==> config.mk <==
export PLATFORM = asap7
export DESIGN_NAME = aer_rx_fifo
export DESIGN_NICKNAME = d
export VERILOG_FILES = /design/src/rtl/aer_rx_fifo.sv
export SDC_FILE = /design/constraint.sdc
export NUM_CORES = 1
export LEC_CHECK = 0
export BUFFER_PORTS_ARGS = -buffer_cell BUFx4_ASAP7_75t_R
export CORE_MARGIN = 1
export CORE_UTILIZATION = 40
export CORNER = BC
export CTS_CLUSTER_DIAMETER = 30
export DETAILED_ROUTE_END_ITERATION = 8
export PLACE_DENSITY = 0.67
export SYNTH_ARGS = -nofsm -noshare
export SYNTH_HDL_FRONTEND = slang
export SYNTH_SLANG_ARGS = --single-unit
==> constraint.sdc <==
# times in ps, capacitances in fF
create_clock -name clk -period 400 [get_ports clk]
set_input_delay 20 -clock clk [delete_from_list [all_inputs] [get_ports clk]]
set_output_delay 20 -clock clk [all_outputs]
set_load 3 [all_outputs]
==> src/rtl/aer_rx_fifo.sv <==
`default_nettype none
// +--------------------------------------------------------------------------+
// | Module      : aer_rx_fifo                                                |
// | Description : Two-word (Y then X) AER handshake receiver feeding an      |
// |               event FIFO of {pol, x, y} plus timestamp.                  |
// |               Optional macro AER_POLARITY_EN splits polarity from X.     |
// | Revision    : 1.0                                                        |
// +--------------------------------------------------------------------------+
module aer_rx_fifo #(
    parameter int Y_W    = 8,
    parameter int X_W    = 9,
    parameter int TS_W   = 32,
    parameter int SETTLE = 16,
    parameter int DEPTH  = 16
) (
    input  logic                                   clk,
    input  logic                                   rst,
    input  logic [((Y_W > X_W) ? Y_W : X_W)-1:0]   AER_bus,
    input  logic                                   REQ,
    input  logic                                   SEL,
    input  logic [TS_W-1:0]                        time_stamp,
    output logic                                   ACK,
    output logic                                   evt_valid,
    input  logic                                   evt_ready,
    output logic [X_W+Y_W:0]                       evt_data,
    output logic [TS_W-1:0]                        evt_ts,
    output logic [$clog2(DEPTH):0]                 fifo_level,
    output logic [15:0]                            orphan_cnt
);

    localparam int c_BUS_W = (Y_W > X_W) ? Y_W : X_W;
    localparam int c_AW    = $clog2(DEPTH);
    localparam int c_LW    = c_AW + 1;
    localparam int c_EW    = 1 + X_W + Y_W;
    localparam int c_CNT_W = $clog2(SETTLE + 1);
    localparam logic [c_CNT_W-1:0] c_CNT_LAST = c_CNT_W'(SETTLE - 1);

    typedef enum logic [2:0] {
        IDLE     = 3'd0,
        Y_SETTLE = 3'd1,
        X_SETTLE = 3'd2,
        X_STALL  = 3'd3,
        WAIT_REL = 3'd4
    } state_t;

    logic                 r_req_m, r_req_s, r_sel_m, r_sel_s;
    logic [c_BUS_W-1:0]   r_bus_m, r_bus_s;
    state_t               r_state;
    logic [c_CNT_W-1:0]   r_cnt;
    logic [Y_W-1:0]       r_y;
    logic                 r_row_valid;
    logic                 r_ack;
    logic [15:0]          r_orphan;
    logic [c_EW-1:0]      r_hold_evt;
    logic [TS_W-1:0]      r_hold_ts;

    logic [c_EW-1:0]      r_mem_evt [DEPTH];
    logic [TS_W-1:0]      r_mem_ts  [DEPTH];
    logic [c_AW-1:0]      r_wr_ptr, r_rd_ptr;
    logic [c_LW-1:0]      r_level;

    logic [X_W-1:0]       w_x;
    logic                 w_pol;
    logic                 w_full, w_pop, w_can_push, w_push, w_settled;
    logic [c_EW-1:0]      w_push_evt;
    logic [TS_W-1:0]      w_push_ts;

`ifdef AER_POLARITY_EN
    assign w_pol = r_bus_s[0];
    assign w_x   = {1'b0, r_bus_s[X_W-1:1]};
`else
    assign w_pol = 1'b0;
    assign w_x   = r_bus_s[X_W-1:0];
`endif

    // REQ synchroniser resets to the released level so reset never looks like a request
    always_ff @(posedge clk) begin
        if (rst) begin
            r_req_m <= 1'b1;
            r_req_s <= 1'b1;
            r_sel_m <= 1'b0;
            r_sel_s <= 1'b0;
            r_bus_m <= '0;
            r_bus_s <= '0;
        end else begin
            r_req_m <= REQ;
            r_req_s <= r_req_m;
            r_sel_m <= SEL;
            r_sel_s <= r_sel_m;
            r_bus_m <= AER_bus;
            r_bus_s <= r_bus_m;
        end
    end

    assign w_full     = (r_level == c_LW'(DEPTH));
    assign w_pop      = evt_valid && evt_ready;
    assign w_can_push = !w_full || w_pop;
    assign w_settled  = (r_cnt == c_CNT_LAST);
    assign w_push     = ((r_state == X_SETTLE) && w_settled && r_row_valid && w_can_push) ||
                        ((r_state == X_STALL) && w_can_push);
    assign w_push_evt = (r_state == X_STALL) ? r_hold_evt : {w_pol, w_x, r_y};
    assign w_push_ts  = (r_state == X_STALL) ? r_hold_ts  : time_stamp;

    always_ff @(posedge clk) begin
        if (rst) begin
            r_state     <= IDLE;
            r_cnt       <= '0;
            r_y         <= '0;
            r_row_valid <= 1'b0;
            r_ack       <= 1'b1;
            r_orphan    <= '0;
            r_hold_evt  <= '0;
            r_hold_ts   <= '0;
        end else begin
            case (r_state)
                IDLE: begin
                    if (!r_req_s) begin
                        r_cnt   <= '0;
                        r_state <= r_sel_s ? X_SETTLE : Y_SETTLE;
                    end
                end
                Y_SETTLE: begin
                    if (w_settled) begin
                        r_y         <= r_bus_s[Y_W-1:0];
                        r_row_valid <= 1'b1;
                        r_ack       <= 1'b0;
                        r_state     <= WAIT_REL;
                    end else begin
                        r_cnt <= r_cnt + c_CNT_W'(1);
                    end
                end
                X_SETTLE: begin
                    if (w_settled) begin
                        if (!r_row_valid) begin
                            if (r_orphan != 16'hFFFF)
                                r_orphan <= r_orphan + 16'd1;
                            r_ack   <= 1'b0;
                            r_state <= WAIT_REL;
                        end else if (w_can_push) begin
                            r_ack   <= 1'b0;
                            r_state <= WAIT_REL;
                        end else begin
                            r_hold_evt <= w_push_evt;
                            r_hold_ts  <= time_stamp;
                            r_state    <= X_STALL;
                        end
                    end else begin
                        r_cnt <= r_cnt + c_CNT_W'(1);
                    end
                end
                X_STALL: begin
                    if (w_can_push) begin
                        r_ack   <= 1'b0;
                        r_state <= WAIT_REL;
                    end
                end
                WAIT_REL: begin
                    if (r_req_s) begin
                        r_ack   <= 1'b1;
                        r_state <= IDLE;
                    end
                end
                default: r_state <= IDLE;
            endcase
        end
    end

    always_ff @(posedge clk) begin
        if (rst) begin
            r_wr_ptr <= '0;
            r_rd_ptr <= '0;
            r_level  <= '0;
        end else begin
            if (w_push)
                r_wr_ptr <= r_wr_ptr + c_AW'(1);
            if (w_pop)
                r_rd_ptr <= r_rd_ptr + c_AW'(1);
            r_level <= r_level + c_LW'(w_push) - c_LW'(w_pop);
        end
    end

    // At full a push only happens alongside a pop, so overwriting the head slot is safe
    always_ff @(posedge clk) begin
        if (w_push) begin
            r_mem_evt[r_wr_ptr] <= w_push_evt;
            r_mem_ts[r_wr_ptr]  <= w_push_ts;
        end
    end

    assign evt_valid  = (r_level != '0);
    assign evt_data   = evt_valid ? r_mem_evt[r_rd_ptr] : '0;
    assign evt_ts     = evt_valid ? r_mem_ts[r_rd_ptr]  : '0;
    assign fifo_level = r_level;
    assign ACK        = r_ack;
    assign orphan_cnt = r_orphan;

endmodule
`default_nettype wire

==> results of run 1 <==
[worst max-delay path by stage]
stage / slack (ps) / end
after floorplan: 98 / fifo_level[4]$_SDFF_PP0_
after global placement: 66 / fifo_level[4]$_SDFF_PP0_
after detailed placement: 65 / fifo_level[4]$_SDFF_PP0_
after CTS: 5 / evt_data[7]
after global routing: 3 / evt_ts[9]
final: -9 / evt_ts[18]
[synth_stat cells, types with 2 or more instances]
library cell  number  share of area, %
BUFx3             69              0.96
NAND2x1          926                13
AND4x1             4             0.065
AO31x2             2             0.074
OA21x2          1007                16
DFFHQNx1         923                43
NOR3x1             5              0.13
XOR2x2             3             0.076
AND2x2           379               5.3
BUFx4f            11              0.20
OA211x2          163               3.0
OR5x1              9              0.17
NOR2x1            54              0.75
AOI21x1           23              0.43
AND3x1            88               1.2
OAI21x1          210               3.9
OR4x1             10              0.16
AO21x1           388               5.4
BUFx4              2             0.032
INVx1            101              0.70
BUFx6f             5              0.12
BUFx2            338               3.9
OR3x1             27              0.37
XNOR2x2           10              0.25
OR2x2             11              0.15
BUFx12f           15              0.62
[state kept, by name, indices dropped and copies added, names as in the netlist, 4 cells and up, named ones only]
signal / flops
fifo_level: 5
orphan_cnt: 16
r_bus_m: 9
r_bus_s: 9
r_cnt: 5
r_hold_evt: 18
r_hold_ts: 32
r_mem_evt: 288
r_mem_ts: 512
r_rd_ptr: 4
r_wr_ptr: 4
r_y: 8
[cells by family (layout without fill, tap and decap cells)]
| family | after synthesis | after routing |
|---|---|---|
| AOI/OAI and AO/OA | 1796 | 1796 |
| and+or+nand+nor | 1517 | 1517 |
| DFF | 923 | 923 |
| buffers and inverters | 541 | 641 |
| xor gates and xnor gates | 13 | 13 |
| adders and majority gates | 1 | 1 |
[routing by layer]
| layer | part of all wire [%] | vias to the layer above | track usage, % |
|---|---|---|---|
| M6 | 0 | 0 | 0 |
| M1 | - | 16100 | - |
| M5 | 1.2 | 0 | 0.959 |
| M7 | 0 | - | 0 |
| M3 | 46 | 2149 | 18.4 |
| M4 | 8.8 | 147 | 1.82 |
| M2 | 44 | 24600 | 25.1 |
[layout make-up]
type	instances	area, um2	share of cell area, %
Sequential cell	923	269	40.2
Multi-Input combinational cell	3327	320	47.9
Inverter	101	4.52	0.675
Tap cell	366	10.7	1.59
Clock inverter	19	2.93	0.438
Timing Repair Buffer	448	41.8	6.25
Clock buffer	73	19.8	2.96
[per-stage QoR]
stage	area [um2]	setup TNS [ps]	hold slack, ps
floorplan	630	0	22.2
global placement	632	0	31.1
detailed placement	632	0	30.7
CTS	669	0	0.0192
global route	669	0	3.04
finish	669	-43.9	10.3
[critical path, cell delays in order (launching register included)]
cell and delay (ps):
DFFHQNx3 61, BUFx6f 35, OA211x2 73, OA211x2 25, OA21x2 21, BUFx4 22
[power by group]
group	leakage (uW)	internal [uW]	switching (uW)
Combinational	0.307	2080	1830
Clock	0.0214	1440	1320
Sequential	0.152	3560	62.7
Total	0.480	7080	3220
[timing repair]
action	4_1_cts	5_1_grt
endpoints found under the hold margin	183	0
setup buffers	0	4
endpoints found under the setup margin	0	20
hold buffers	202	0
==> run summary, run 1 <==
CTS Sinks: 923
Asr flop ratio synth: 0%
Mapped Nets: 4838
Peak supply drop: 7.12 mV
Pins over their slew limit: 0
RSZ-0062 raised after global routing: no
Antenna Violating Nets Remaining: 0
Port buffer count: 118
Share of cells above drive strength 1: 43.8%
TritonRoute pass-1 iters: 6
Finished Layout Cells: 5257
Post-layout util: 42.8%
Gate Count Post-Synth: 4791
Height of the die: 41.7 um
Via count: 43.0k
Final nets: 4897
Syn Std Cell Area: 630 um2
Min-delay src: time_stamp[26]
Routed M4 length: 1250 um
Synth Area per Inst: 0.132 um2
Htree depth: 2
HPWL Detailed: 8520 um
Vias/cell: 8.18
Worst Path Required: 380 ps
Worst reg2reg path depth: 7
WL M2: 6240 um
Crit path launch type: flop
Core ar.: 0.00156 mm2
Die W: 41.7 um
Xor/xnor share of the synthesized area: 0.331%
Worst-Margin Slew: 244 ps
Total power: 10300 uW
Endpoints failing hold: 0
Unique masters post-synth: 34
Max Cap Viol: 0
# diodes: 0
Post-Place Worst Slack: 64.5 ps
CTS tree: done
LEAKAGE: 0.480 uW
Final setup viols: 7
Register area share after synthesis: 42.7%
Number of global-route vias before repair: 37.6k
Crit Path Class: flop to primary output
WP data arrival: 389 ps
Pin count of the biggest net entering global routing: 95
Num CTS Buffers: 49
Hold depth: 6
Outcome: finished with violations
Slew HR: 23.7%
Ports: 119
Largest family of logic cells by synthesized area: compound AO/OA/AOI/OAI gates
Yosys reg bits: 923
Fill count: 7367
Post-synthesis compound-gate area fraction: 29.2%
CTS Buffer Depth: 3
WL/cell: 2.70 um
CP Capture Type: primary output
Die ar.: 0.00174 mm2
Setup ws final: -8.65 ps
Reg2reg end: r_mem_evt[3][11]$_DFFE_PP_
Flop2flop setup slack: 53 ps
Simple-Gate Fraction of Synth Area: 21.2%
First-pass GRT wire length: 21400 um
Critical-path maximum fanout: 94
Worst-path clk slew: 17 ps
Gr usage total: 9.50%
Initial core utilization: 40.3%
Minimum clock period: 409 ps
Failing checks: setup timing
Adder-Cell Fraction of Synth Area: 0.0324%
Clock skew: 11.1 ps
Synth warn: 1
Clock Tree Root: BUFx8
Synth Flop Type: DFFHQNx1
Final period util: 102%
Worst hold endpoint: r_hold_ts[26]$_SDFFE_PP0P_
Commonest non-fill, non-tap cell in the layout: OA21x2
Layout area overhead: 6.23%
FF-to-FF Start: r_state[0]$_SDFFE_PP0P_
Final GP Congestion: 0.550
# resized after CTS: 0
Placed cells: 4959
Total grt overflow: 0
Worst skew pair latency: 84 ps
Commonest non-fill, non-tap cells in the layout: OA21x2 (1007), NAND2x1 (924), DFFHQNx1 (920)
Row count: 146
Type of the most critical hold path: input port to flop
M3 wire len: 6560 um
DRC: 0
Top achievable clock speed: 2.45 GHz
P per Cell Area: 15400 mW/mm2
WL final: 14200 um
1st-iter DRT viols: 758
(Power assumes the default switching activity.)
==> run 2, diff against run 1 <==
Settings changed: CORE_ASPECT_RATIO set to 0.6.
==> run summary, run 2 (same netlist as run 1, synthesis figures left out) <==
Final setup viols: 16 (+9)
Worst skew pair latency: 75 ps (-9 ps)
Clock Tree Root: BUFx16f
Pin count of the biggest net entering global routing: 82 (-14%)
Commonest non-fill, non-tap cells in the layout: OA21x2 (1007), NAND2x1 (924), DFFHQNx1 (920)
Pins over their slew limit: 0 (unchanged)
Total grt overflow: 0 (unchanged)
Slew HR: 39.5% (+16 points)
First-pass GRT wire length: 21300 um (-0.10%)
Final instance area: 667 um2 (-0.31%)
P per Cell Area: 15800 mW/mm2 (+2.7%)
WL/cell: 2.76 um (+1.9%)
Max Cap Viol: 0 (unchanged)
Crit Path Class: flop to primary output
RSZ-0062 raised after global routing: no
Commonest non-fill, non-tap cell in the layout: OA21x2
Num CTS Buffers: 43 (-12%)
Flop2flop setup slack: 27 ps (-26 ps)
Core ar.: 0.00156 mm2 (about the same)
Most flop-heavy register: r_mem_ts
Final nets: 4861 (-0.74%)
Type of the most critical hold path: input port to flop
Critical-path maximum fanout: 65 (-31%)
Antenna Violating Nets Remaining: 0 (unchanged)
Final GP Congestion: 0.548 (-0.33%)
Ports: 119 (unchanged)
Number of global-route vias before repair: 37.0k (-1.8%)
LEAKAGE: 0.480 uW (about the same)
Final period util: 103% (+0.40 points)
Layout area overhead: 5.89%
Via count: 42.8k (-0.45%)
Hold depth: 6 (unchanged)
WP data arrival: 390 ps (+2 ps)
Height of the die: 32.7 um (-21%)
Worst-Margin Slew: 194 ps (-50.5 ps)
Failing checks: setup timing
CP Capture Type: primary output
Endpoints failing hold: 0 (unchanged)
WL final: 14300 um (+0.58%)
CTS Sinks: 923 (unchanged)
DRC: 0 (unchanged)
Reg2reg end: r_mem_ts[10][0]$_DFFE_PP_
Vias/cell: 8.26 (+0.89%)
Port buffer count: 118 (unchanged)
Dpl cell area: 630 um2 (-0.32%)
Die W: 53.2 um (+28%)
Htree depth: 2 (unchanged)
Top achievable clock speed: 2.44 GHz (-0.39%)
Worst-path clk slew: 21 ps (+4 ps)
CTS Buffer Depth: 3 (unchanged)
Row count: 113 (-23%)
Die ar.: 0.00174 mm2 (+0.30%)
Initial core utilization: 40.4% (about the same)
# diodes: 0 (unchanged)
Post-Place Worst Slack: 46.5 ps (-18.0 ps)
Fill count: 7192 (-2.4%)
Total power: 10500 uW (+2.4%)
Min-delay src: evt_ready
Crit path launch type: flop
Outcome: finished with violations
HPWL Detailed: 8540 um (+0.34%)
FF-to-FF Start: r_state[0]$_SDFFE_PP0P_
Top flop regs: r_mem_ts x512, r_mem_evt x288, r_hold_ts x32
TritonRoute pass-1 iters: 5 (-1)
Worst Path Required: 380 ps (about the same)
Worst reg2reg path depth: 7 (unchanged)
Max FFs per register: 512 (unchanged)
CTS tree: done
Clock skew: 12.1 ps (+1.04 ps)
Peak supply drop: 6.39 mV (-10%)
1st-iter DRT viols: 930 (+23%)
Setup ws final: -10.2 ps (-1.60 ps)
Share of cells above drive strength 1: 43.3% (-0.52 points)
Gr usage total: 9.54% (+0.040 points)
Minimum clock period: 410 ps (+1.60 ps)
WHS: 10.5 ps (+0.213 ps)
==> run 2: cell count changes in the layout (fill, tap and decap cells not counted), sizes merged <==
cell	change
BUF	-34
CKINVDC	-4
INV	-7
==> run 2: timing repair <==
action,4_1_cts,5_1_grt
hold endpoints to repair,69,0
gates resized for setup,0,2
setup buffers,0,0
hold buffers,176,0
endpoints found under the setup margin,0,10
==> run 2: per-layer routing <==
layer	share of wire (%)	vias up	global-route usage (%)	wire length, um
M7	0	-	0	0
M6	0	0	0	0
M5	1.5	0	1.07	220
M4	8.5	191	1.57	1220
M3	46	2131	18.3	6530
M2	44	24500	25.6	6330
M1	-	16100	-	-
==> run 2: layout make-up <==
class	instances	area (um2)	share of cell area, %
Tap cell	341	9.94	1.49
Clock inverter	8	0.758	0.114
Clock buffer	69	24.3	3.64
Timing Repair Buffer	418	38.2	5.72
Sequential cell	923	269	40.3
Multi-Input combinational cell	3327	320	48.0
Inverter	101	4.53	0.679
==> run 2: critical path: stages, from the launching register on <==
cell	delay (ps)
DFFHQNx3	77
BUFx4	46
AND2x2	40
AO21x1	16
OA21x2	18
OAI21x1	6
OA211x2	21
OA21x2	17
BUFx4	20
==> run 2: where the power goes <==
group	switching (uW)	internal, uW
combinational	1790	2070
clock	1250	1810
sequential	75.8	3560
total	3110	7440
==> run 2: through the flow <==
step	utilization, %	setup TNS, ps	instances
after global routing	42.7	0	5187
after CTS	42.7	0	5187
after detailed placement	40.3	0	4934
after floorplan	-	0	4791
final	42.7	-86.8	5187
after global placement	40.3	0	4934
==> run 2: worst max-delay path by stage <==
| stage | startpoint | to | slack, ps |
|---|---|---|---|
| 6_report | flop | evt_data[3] | -10 |
| 5_1_grt | flop | evt_data[9] | 0.6 |
| 4_1_cts | flop | evt_data[8] | 6 |
| 3_5_place_dp | r_state[0]$_SDFFE_PP0P_ | r_mem_evt[10][15]$_DFFE_PP_ | 46 |
| 3_3_place_gp | r_state[0]$_SDFFE_PP0P_ | r_mem_evt[10][15]$_DFFE_PP_ | 44 |
| 2_1_floorplan | r_cnt[2]$_SDFFE_PP0P_ | fifo_level[4]$_SDFF_PP0_ | 98 |
==> run 3, diff against run 2 <==
Settings changed: CORE_MARGIN 1 to 1.2.
Clock period 400 ps to 535 ps, I/O delays scaled along.
==> run summary, run 3 (same netlist as run 1, synthesis figures left out) <==
Outcome: complete, no violations
Commonest non-fill, non-tap cell in the layout: OA21x2
Peak supply drop: 5.78 mV (-9.5%)
Final GP Congestion: 0.546 (-0.44%)
TritonRoute pass-1 iters: 4 (-1)
DRC: 0 (unchanged)
WL/cell: 2.71 um (-1.5%)
FF-to-FF Start: r_state[1]$_SDFFE_PP0P_
LEAKAGE: 0.470 uW (-2.1%)
Max FFs per register: 512 (unchanged)
Final period util: 84.4%
Crit path launch type: flop
Worst-Margin Slew: 293 ps (+99.0 ps)
Fill count: 7312 (+1.7%)
CTS Sinks: 923 (unchanged)
Gr usage total: 9.03% (-0.51 points)
Critical-path maximum fanout: 43 (-34%)
Worst reg2reg path depth: 7 (unchanged)
Slowest stage delay, CP: 92 ps (+15 ps)
# diodes: 0 (unchanged)
Crit Path Class: flop to primary output
Commonest non-fill, non-tap cells in the layout: OA21x2 (1007), NAND2x1 (924), DFFHQNx1 (920)
Max Cap Viol: 0 (unchanged)
Core ar.: 0.00156 mm2 (unchanged)
Pin count of the biggest net entering global routing: 115 (+40%)
Clock Tree Root: BUFx16f
Min-delay src: time_stamp[5]
Htree depth: 2 (unchanged)
Minimum clock period: 452 ps
Antenna Violating Nets Remaining: 0 (unchanged)
Setup ws final: 83.3 ps (+93.5 ps)
WP data arrival: 425 ps (+35 ps)
CTS tree: done
Number of global-route vias before repair: 36.3k (-1.7%)
Die W: 53.6 um (+0.75%)
Via count: 42.0k (-2.0%)
Endpoints failing hold: 0 (unchanged)
Worst-path clk slew: 22 ps (+2 ps)
CTS Buffer Depth: 3 (unchanged)
Worst skew pair latency: 73 ps (-2 ps)
Share of cells above drive strength 1: 42.4% (-0.89 points)
CP Cell Sequence: INVx3, BUFx6f, OA21x2, OAI21x1, AND3x1, OA21x2, BUFx4
Final setup viols: 0 (-16)
Top achievable clock speed: 2.21 GHz
Final nets: 4787 (-1.5%)
Dpl cell area: 625 um2 (-0.65%)
Post-Place Worst Slack: 154 ps (+108 ps)
Port buffer count: 118 (unchanged)
Max stage delay cell, worst path: DFFHQNx3
# resized after CTS: 0 (unchanged)
WL final: 13900 um (-3.0%)
Hold depth: 5 (-1)
Type of the most critical hold path: input port to flop
Setup TNS: 0 ps (+86.8 ps)
RSZ-0062 raised after global routing: no
Slew HR: 8.54% (-31 points)
Num CTS Buffers: 43 (unchanged)
HPWL Detailed: 7960 um (-6.8%)
Row count: 113 (unchanged)
Die ar.: 0.00178 mm2 (+2.0%)
Routed M4 length: 1050 um (-14%)
M3 wire len: 6350 um (-2.7%)
Layout area overhead: 4.66%
1st-iter DRT viols: 878 (-5.6%)
Finished Layout Cells: 5112 (-1.4%)
CP Capture Type: primary output
Vias/cell: 8.21 (-0.52%)
Placed cells: 4890 (-0.89%)
Worst Path Required: 508 ps (+128 ps)
Most flop-heavy register: r_mem_ts
Clock skew: 8.72 ps (-3.38 ps)
Final instance area: 660 um2 (-1.2%)
Most used cell, CP: OA21x2
Pins over their slew limit: 0 (unchanged)
Top flop regs: r_mem_ts x512, r_mem_evt x288, r_hold_ts x32
Initial core utilization: 40.4% (unchanged)
P per Cell Area: 11900 mW/mm2 (-25%)
Height of the die: 33.1 um (+1.2%)
First-pass GRT wire length: 20800 um (-2.4%)
Total power: 7820 uW (-26%)
WL M2: 6240 um (-1.3%)
Total grt overflow: 0 (unchanged)
Ports: 119 (unchanged)
==> run 3: changes by cell type in the layout (fill, tap and decap cells not counted) <==
cell	previous run	this run
INVx4	1	0
BUFx4	119	118
INVx5	2	1
BUFx2	178	152
BUFx6f	42	38
INVx8	1	2
BUFx4f	8	5
INVx3	5	9
CKINVDCx5p33	0	1
BUFx12	10	7
BUFx3	81	42
BUFx24	44	41
==> run 3: cell type report <==
type	instances	area, um2	share of cell area [%]
tap	341	9.94	1.51
timing repair buffer	344	31.9	4.84
sequential	923	269	40.8
multi-input combinational	3327	320	48.6
clock buffer	64	22.2	3.36
clock inverter	12	1.34	0.203
inverter	101	4.52	0.685
==> run 3: routing by layer <==
metal | vias to the layer above | share of wire [%] | track usage (%)
M2 | 23900 | 45 | 24.1
M1 | 15900 | - | -
M6 | 0 | 0 | 0
M3 | 2022 | 46 | 17.4
M4 | 173 | 7.6 | 1.38
M7 | - | 0 | 0
M5 | 0 | 1.6 | 1.11
==> run 3: path summary, 6_finish.rpt <==
check	end	slack, ps
worst max register to register	r_mem_evt[6][8]$_DFFE_PP_	101
worst min register to register	r_req_s$_SDFF_PP1_	31
worst max-delay path	evt_ts[16]	83
worst min-delay path	r_hold_ts[5]$_SDFFE_PP0P_	15
==> run 3: per-stage QoR <==
step / hold WS [ps] / utilization [%]
4_1_cts: 4.18 / 42.2
6_report: 14.7 / 42.2
3_5_place_dp: 31.1 / 40.0
5_1_grt: 9.20 / 42.2
2_1_floorplan: 28.9 / -
3_3_place_gp: 31.1 / 40.0
==> run 3: power breakdown <==
group | switching (uW) | total [uW] | internal [uW]
clock | 933 | 2180 | 1250
sequential | 56.1 | 2720 | 2660
combinational | 1310 | 2920 | 1610
==> run 3: what timing repair did <==
item | CTS | global route
endpoints found under the hold margin | 67 | 0
setup buffers | 0 | 0
hold buffers | 146 | 0
==> run 3: worst max-delay path: cells and delay by family, from the launching register on <==
family	cells	cell delay (ps)
simple gates	1	18
flops	1	92
buf+inv	3	147
compound gates	3	57
